### config.mk
export PLATFORM = ihp-sg13g2
export DESIGN_NAME = draw_rect_phys_ctl_flat
export DESIGN_NICKNAME = d
export VERILOG_FILES = /design/src/rtl/draw_rect_phys_ctl_if.sv /design/src/rtl/draw_rect_phys_ctl.sv /design/src/flat_wrapper.sv
export SDC_FILE = /design/constraint.sdc
export NUM_CORES = 1
export LEC_CHECK = 0
export BUFFER_PORTS_ARGS = -buffer_cell sg13g2_buf_2
export CORE_ASPECT_RATIO = 1.1
export CORE_MARGIN = 24
export CORE_UTILIZATION = 60
export DETAILED_ROUTE_END_ITERATION = 7
export HOLD_SLACK_MARGIN = 0.05
export MAX_ROUTING_LAYER = Metal4
export PLACE_DENSITY = 0.79
export SLEW_MARGIN = 20
export SYNTH_ARGS = -nofsm -noshare
export SYNTH_HDL_FRONTEND = slang
export SYNTH_SLANG_ARGS = --single-unit
export TNS_END_PERCENT = 5
### constraint.sdc
create_clock -name clk -period 3.87 [get_ports clk]
set_clock_uncertainty 0.1 [all_clocks]
set_input_delay 0.5805 -clock clk [delete_from_list [all_inputs] [get_ports clk]]
set_output_delay 0.5805 -clock clk [all_outputs]
set_load 0.02 [all_outputs]
### src/rtl/draw_rect_phys_ctl_if.sv
// rtl/draw_rect_phys_ctl_if.sv - mouse/frame inputs and rectangle position outputs
// master: mouse and frame source (drives frame_tick, mouse_left, mouse_x/y_position)
// slave:  physics controller (drives xpos, ypos, busy)
interface draw_rect_phys_ctl_if;
  logic        frame_tick;
  logic        mouse_left;
  logic [11:0] mouse_x_position;
  logic [11:0] mouse_y_position;
  logic [11:0] xpos;
  logic [11:0] ypos;
  logic        busy;

  modport master (
    output frame_tick, mouse_left, mouse_x_position, mouse_y_position,
    input  xpos, ypos, busy
  );

  modport slave (
    input  frame_tick, mouse_left, mouse_x_position, mouse_y_position,
    output xpos, ypos, busy
  );
endinterface

### src/rtl/draw_rect_phys_ctl.sv
// rtl/draw_rect_phys_ctl.sv - gravity/bounce physics controller for the mouse-driven rectangle
// clk, rst_n (sync, active-low); bus.slave: frame_tick, mouse_left, mouse_x/y_position in;
// xpos/ypos (rectangle top-left, registered) and busy (falling or rising) out.
module draw_rect_phys_ctl #(
  parameter int SCREEN_W   = 800,
  parameter int SCREEN_H   = 600,
  parameter int RECT_W     = 48,
  parameter int RECT_H     = 64,
  parameter int FRAC       = 8,
  parameter int GRAVITY    = 256,
  parameter int VMAX       = 16384,
  parameter int DAMP_SHIFT = 1,
  parameter int VMIN       = 512
) (
  input  logic                 clk,
  input  logic                 rst_n,
  draw_rect_phys_ctl_if.slave  bus
);

  localparam int PW = 12 + FRAC;  // fixed-point position/velocity width
  localparam int AW = PW + 1;     // one guard bit for all intermediate arithmetic

  localparam logic [AW-1:0] FLOOR_FX = AW'((SCREEN_H - RECT_H) << FRAC);
  localparam logic [11:0]   XMAX     = 12'(SCREEN_W - RECT_W);
  localparam logic [AW-1:0] GRAV_FX  = AW'(GRAVITY);
  localparam logic [AW-1:0] VMAX_FX  = AW'(VMAX);
  localparam logic [AW-1:0] VMIN_FX  = AW'(VMIN);

  typedef enum logic [1:0] {S_FOLLOW, S_FALL, S_RISE, S_REST} state_t;

  state_t        state_q, state_d;
  logic [11:0]   pos_x_q, pos_x_d;
  logic [PW-1:0] pos_y_q, pos_y_d;
  logic [PW-1:0] vel_q, vel_d;
  logic          btn_q;
  logic [11:0]   xpos_q, ypos_q;
  logic          busy_q;

  logic          click;
  logic [AW-1:0] mouse_y_fx;
  logic [AW-1:0] vel_acc, vel_fall, y_fall, vel_damp, vel_rise;

  always_comb begin
    state_d = state_q;
    pos_x_d = pos_x_q;
    pos_y_d = pos_y_q;
    vel_d   = vel_q;

    click      = bus.mouse_left & ~btn_q;
    mouse_y_fx = {1'b0, bus.mouse_y_position, FRAC'(0)};

    // Falling step: accelerate, saturate, then advance using the new velocity.
    vel_acc  = {1'b0, vel_q} + GRAV_FX;
    vel_fall = (vel_acc > VMAX_FX) ? VMAX_FX : vel_acc;
    y_fall   = {1'b0, pos_y_q} + vel_fall;
    vel_damp = vel_fall - (vel_fall >> DAMP_SHIFT);
    // Rising step: only meaningful when vel_q > GRAVITY, so this never wraps when used.
    vel_rise = {1'b0, vel_q} - GRAV_FX;

    case (state_q)
      S_FOLLOW: begin
        pos_x_d = (bus.mouse_x_position > XMAX) ? XMAX : bus.mouse_x_position;
        pos_y_d = (mouse_y_fx > FLOOR_FX) ? FLOOR_FX[PW-1:0] : mouse_y_fx[PW-1:0];
        vel_d   = '0;
        // A click that coincides with a tick only arms the drop; stepping starts next tick.
        if (click) state_d = S_FALL;
      end
      S_FALL: begin
        if (bus.frame_tick) begin
          if (y_fall >= FLOOR_FX) begin
            pos_y_d = FLOOR_FX[PW-1:0];
            if (vel_damp < VMIN_FX) begin
              vel_d   = '0;
              state_d = S_REST;
            end else begin
              vel_d   = vel_damp[PW-1:0];
              state_d = S_RISE;
            end
          end else begin
            pos_y_d = y_fall[PW-1:0];
            vel_d   = vel_fall[PW-1:0];
          end
        end
      end
      S_RISE: begin
        if (bus.frame_tick) begin
          if ({1'b0, vel_q} <= GRAV_FX) begin
            vel_d   = '0;
            state_d = S_FALL;
          end else if (vel_rise > {1'b0, pos_y_q}) begin
            // Would overshoot the top of the screen: pin to 0 and start falling.
            pos_y_d = '0;
            vel_d   = '0;
            state_d = S_FALL;
          end else begin
            pos_y_d = pos_y_q - vel_rise[PW-1:0];
            vel_d   = vel_rise[PW-1:0];
          end
        end
      end
      S_REST: begin
        if (click) state_d = S_FOLLOW;
      end
      default: state_d = S_FOLLOW;
    endcase
  end

  always_ff @(posedge clk) begin
    if (!rst_n) begin
      state_q <= S_FOLLOW;
      pos_x_q <= '0;
      pos_y_q <= '0;
      vel_q   <= '0;
      btn_q   <= 1'b0;
      xpos_q  <= '0;
      ypos_q  <= '0;
      busy_q  <= 1'b0;
    end else begin
      state_q <= state_d;
      pos_x_q <= pos_x_d;
      pos_y_q <= pos_y_d;
      vel_q   <= vel_d;
      btn_q   <= bus.mouse_left;
      // Outputs load from next-state values so they move on the same edge as the state.
      xpos_q  <= pos_x_d;
      ypos_q  <= pos_y_d[PW-1:FRAC];
      busy_q  <= (state_d == S_FALL) || (state_d == S_RISE);
    end
  end

  assign bus.xpos = xpos_q;
  assign bus.ypos = ypos_q;
  assign bus.busy = busy_q;

endmodule
### src/flat_wrapper.sv
// flat-port wrapper written by rule: the top's interface ports become plain ports
module draw_rect_phys_ctl_flat 
#(
  parameter int SCREEN_W   = 800,
  parameter int SCREEN_H   = 600,
  parameter int RECT_W     = 48,
  parameter int RECT_H     = 64,
  parameter int FRAC       = 8,
  parameter int GRAVITY    = 256,
  parameter int VMAX       = 16384,
  parameter int DAMP_SHIFT = 1,
  parameter int VMIN       = 512
)
  (clk, rst_n, bus_frame_tick, bus_mouse_left, bus_mouse_x_position, bus_mouse_y_position, bus_xpos, bus_ypos, bus_busy);
  draw_rect_phys_ctl_if bus_i ();
  input  logic clk;
  input  logic rst_n;
  input wire logic [$bits(bus_i.frame_tick)-1:0] bus_frame_tick;
  input wire logic [$bits(bus_i.mouse_left)-1:0] bus_mouse_left;
  input wire logic [$bits(bus_i.mouse_x_position)-1:0] bus_mouse_x_position;
  input wire logic [$bits(bus_i.mouse_y_position)-1:0] bus_mouse_y_position;
  output wire logic [$bits(bus_i.xpos)-1:0] bus_xpos;
  output wire logic [$bits(bus_i.ypos)-1:0] bus_ypos;
  output wire logic [$bits(bus_i.busy)-1:0] bus_busy;
  assign bus_i.frame_tick = bus_frame_tick;
  assign bus_i.mouse_left = bus_mouse_left;
  assign bus_i.mouse_x_position = bus_mouse_x_position;
  assign bus_i.mouse_y_position = bus_mouse_y_position;
  assign bus_xpos = bus_i.xpos;
  assign bus_ypos = bus_i.ypos;
  assign bus_busy = bus_i.busy;
  draw_rect_phys_ctl #(.SCREEN_W(SCREEN_W), .SCREEN_H(SCREEN_H), .RECT_W(RECT_W), .RECT_H(RECT_H), .FRAC(FRAC), .GRAVITY(GRAVITY), .VMAX(VMAX), .DAMP_SHIFT(DAMP_SHIFT), .VMIN(VMIN)) u_core (.clk(clk), .rst_n(rst_n), .bus(bus_i));
endmodule
==> results.toml <==
[clock_network]
post-cts-setup-buffers = 0
h-tree-depth = 3
hold_buffers = 0
numCtsBuffers = 9
cts_resized = 0
clkTransAtPathRegs_ns = 0.04
clk_latency_ns = 0.18
clockBufferDepth = 2
clockRootBuffer = "buf_8"
clock-sinks = 54
cts_tree = "built"

[floorplanning]
tap_cells = 0
core_mm2 = 0.0211
io_pins = 53
die_h_um = 202
rows = 40
die-area_mm2 = 0.0380
start_util_pct = 61.2
chipWidth_um = 188

[synthesis]
yosysWarnings = 1
syn_area_mm2 = 0.0129
synth-main-ff-cell = "dfrbpq_1"
ys_seq_area_share_pct = 20.5
post_synth.cell_area_avg_um2 = 11.5
ys_seq_elements = 54
netlist-cell-type-count = 38
synth_cells = 1121

[final_layout]
n_fill_cell = 1190
mostFrequentLayoutCell = "o21ai_1"
fin_area_mm2 = 0.0136
nets = 1245
area_delta_synth_final_pct = 5.40
insertedDiodeCount = 0
drive_gt1_share_pct = 6.49
final_cells = 1217
most-common-layout-cells = "o21ai_1 (134), buf_1 (104), nand2_1 (102), a21oi_1 (102), nor2_1 (93)"

[timing]
finalSetupViolCount = 0
timing.fmax_mhz = 279
hold_violations = 0
drv_fanout = 0
fin_crit_sh_pct = 92.7
worstMarginPinSlew_ns = 0.601
setup_slack_ns = 0.283
timing.hold.ws_ns = 0.197
slew_headroom_pct = 76.0
rsz0062_at_grt = "no"
period_minus_slack_ns = 3.59
tns_ns = 0
drv_slew = 0

[worst_setup_path]
endpoint_kind = "register"
r2r_cells = 15
critPathArrivalTime_ns = 3.54
crit_family = "compound AO/OA/AOI/OAI gates"
crit_type = "register to register"
regToRegSetupSlack_ns = 0.28
cp_slowest_stage_delay_ns = 0.46
critical_path.max_fanout = 8
path_cells = "and3_1 > nand4_1 > nand3_1 > a22oi_1 > and3_1 > o21ai_1 > a221oi_1 > nand3b_1 > nand3_1 > a221oi_1 > buf_1 > buf_1 > a21o_1 > a22oi_1 > nor2_1"
critPathLaunchType = "register"
r2r_start = "u_core.vel_q[8]$_SDFFE_PN0P_"
cp_slowest_cell = "nand4_1"
cp_num_buf_inv = 2
cp.required_ns = 3.83
rr_endpoint = "u_core.vel_q[7]$_SDFFE_PN0P_"

[power_and_ir_drop]
switchingPower_mw = 0.546
power_frac_seq_pct = 47.2
p_sw_share_pct = 31.8
leakage_nw = 517
p_int_mw = 1.17
ir_drop_mv = 3.48
powerDensity_mw_per_mm2 = 126
power_frac_clock_pct = 19.0
p_comb_share_pct = 33.8

[placed_design]
hpwl_mm = 26.2
dp_cells = 1206
place.gp.congestion = 0.706
place_area_mm2 = 0.0134
post-place-ws_ns = 0.418
io_buffers = 50

[worst_hold_path]
hold_path.class = "register to register"
min_path_cells = 2
whs_endpoint = "u_core.bus.xpos[8]$_SDFFE_PN0P_"
hp-start = "u_core.bus.xpos[8]$_SDFFE_PN0P_"

[global_routing]
antenna_found_initial = 0
grt_max_degree = 9
grt_pass1_vias = 7780
track_usage_pct = 15.3
grt_first_pass_wirelength_mm = 50.3
overflow = 0

[run]
drv_cap = 0

[routing]
wirelength_mm = 32.2
vias = 8384
ant_nets = 0
drc = 0
dr.pass1.iters = 5
via_per_inst = 6.89
drtIter0Drc = 847
wl_per_cell_um = 26.5

[run_status]
outcome = "completed"
[through the flow]
stage                     util (%)  power, mW
after global placement        63.5       1.37
after global routing          64.5       1.79
after detailed placement      63.5       1.38
after floorplan                  -       1.25
after CTS                     64.5       1.71
final                         64.5       1.72
[cell usage after synthesis, drive strengths merged, types with 13 or more instances]
library cell	n	area (um^2)
nor2b	30	272
a221oi	35	508
nor4	20	283
nand4	19	207
o21ai	134	1220
xor2	13	189
a21o	34	432
nor2	97	719
or2	22	200
and2	28	256
inv	50	272
xnor2	49	711
buf	125	1150
nand2	104	762
nand3	42	381
nand2b	27	250
a22oi	41	445
dfrbpq	54	2650
a21oi	105	969
nor3	47	434
[sequential cells by signal (all words and copies together), names as in the netlist]
signal and cells:
u_core.bus.busy 1, u_core.state_q 2, u_core.vel_q 20, u_core.pos_y_q 20, u_core.btn_q 1, u_core.bus.xpos 10
[worst max-delay path by stage]
| stage | startpoint | to | depth (start not counted) |
|---|---|---|---|
| 5_1_grt | u_core.vel_q[10]$_SDFFE_PN0P_ | u_core.vel_q[7]$_SDFFE_PN0P_ | 15 |
| 4_1_cts | u_core.vel_q[8]$_SDFFE_PN0P_ | u_core.vel_q[7]$_SDFFE_PN0P_ | 15 |
| 2_1_floorplan | u_core.vel_q[14]$_SDFFE_PN0P_ | u_core.pos_y_q[3]$_SDFFE_PN0P_ | 18 |
| 3_5_place_dp | u_core.vel_q[10]$_SDFFE_PN0P_ | u_core.vel_q[7]$_SDFFE_PN0P_ | 15 |
| 3_3_place_gp | u_core.vel_q[8]$_SDFFE_PN0P_ | u_core.vel_q[7]$_SDFFE_PN0P_ | 15 |
| 6_report | u_core.vel_q[8]$_SDFFE_PN0P_ | u_core.vel_q[7]$_SDFFE_PN0P_ | 15 |
[power by group through the flow]
stage          Sequential, mW  Clock, mW  Combinational (mW)
2_1_floorplan           0.807          0               0.446
3_3_place_gp            0.816          0               0.558
3_5_place_dp            0.817          0               0.563
4_1_cts                 0.809      0.332               0.566
5_1_grt                 0.811      0.347               0.634
6_report                0.810      0.327               0.580
[metal layers]
metal   wire, um  GRT usage [%]
Metal2     15400           28.0
Metal3     13600           16.5
Metal4      3200           1.11
Metal5         0              -
[cell families (layout without fill, tap and decap cells)]
kind of cell              after synthesis  count (layout)  share of synthesized area [%]
AOI/OAI and AO/OA                     349             349                           27.6
xor gates and xnor gates               62              62                           6.96
buffers and inverters                 175             217                           11.0
DFF                                    54              54                           20.5
muxes                                   9               9                           1.26
other                                   2              56                          0.112
and+or+nand+nor                       470             470                           32.6
[tightest hold or removal path, stage by stage, from the launching register on]
cell and delay [ns]:
dfrbpq_1 0.18, nand2_1 0.03, a21oi_1 0.05
[final cells by class]
| class | count | area (um^2) | share of cell area (%) |
|---|---|---|---|
| Clock buffer | 9 | 212 | 1.56 |
| Multi-Input combinational cell | 890 | 8850 | 64.9 |
| Tie cell | 56 | 406 | 2.98 |
| Timing Repair Buffer | 156 | 1230 | 9.04 |
| Sequential cell | 54 | 2650 | 19.4 |
| Inverter | 50 | 272 | 2.00 |
| Clock inverter | 2 | 10.9 | 0.0799 |
No activity file was read; power rests on OpenSTA's default activity.
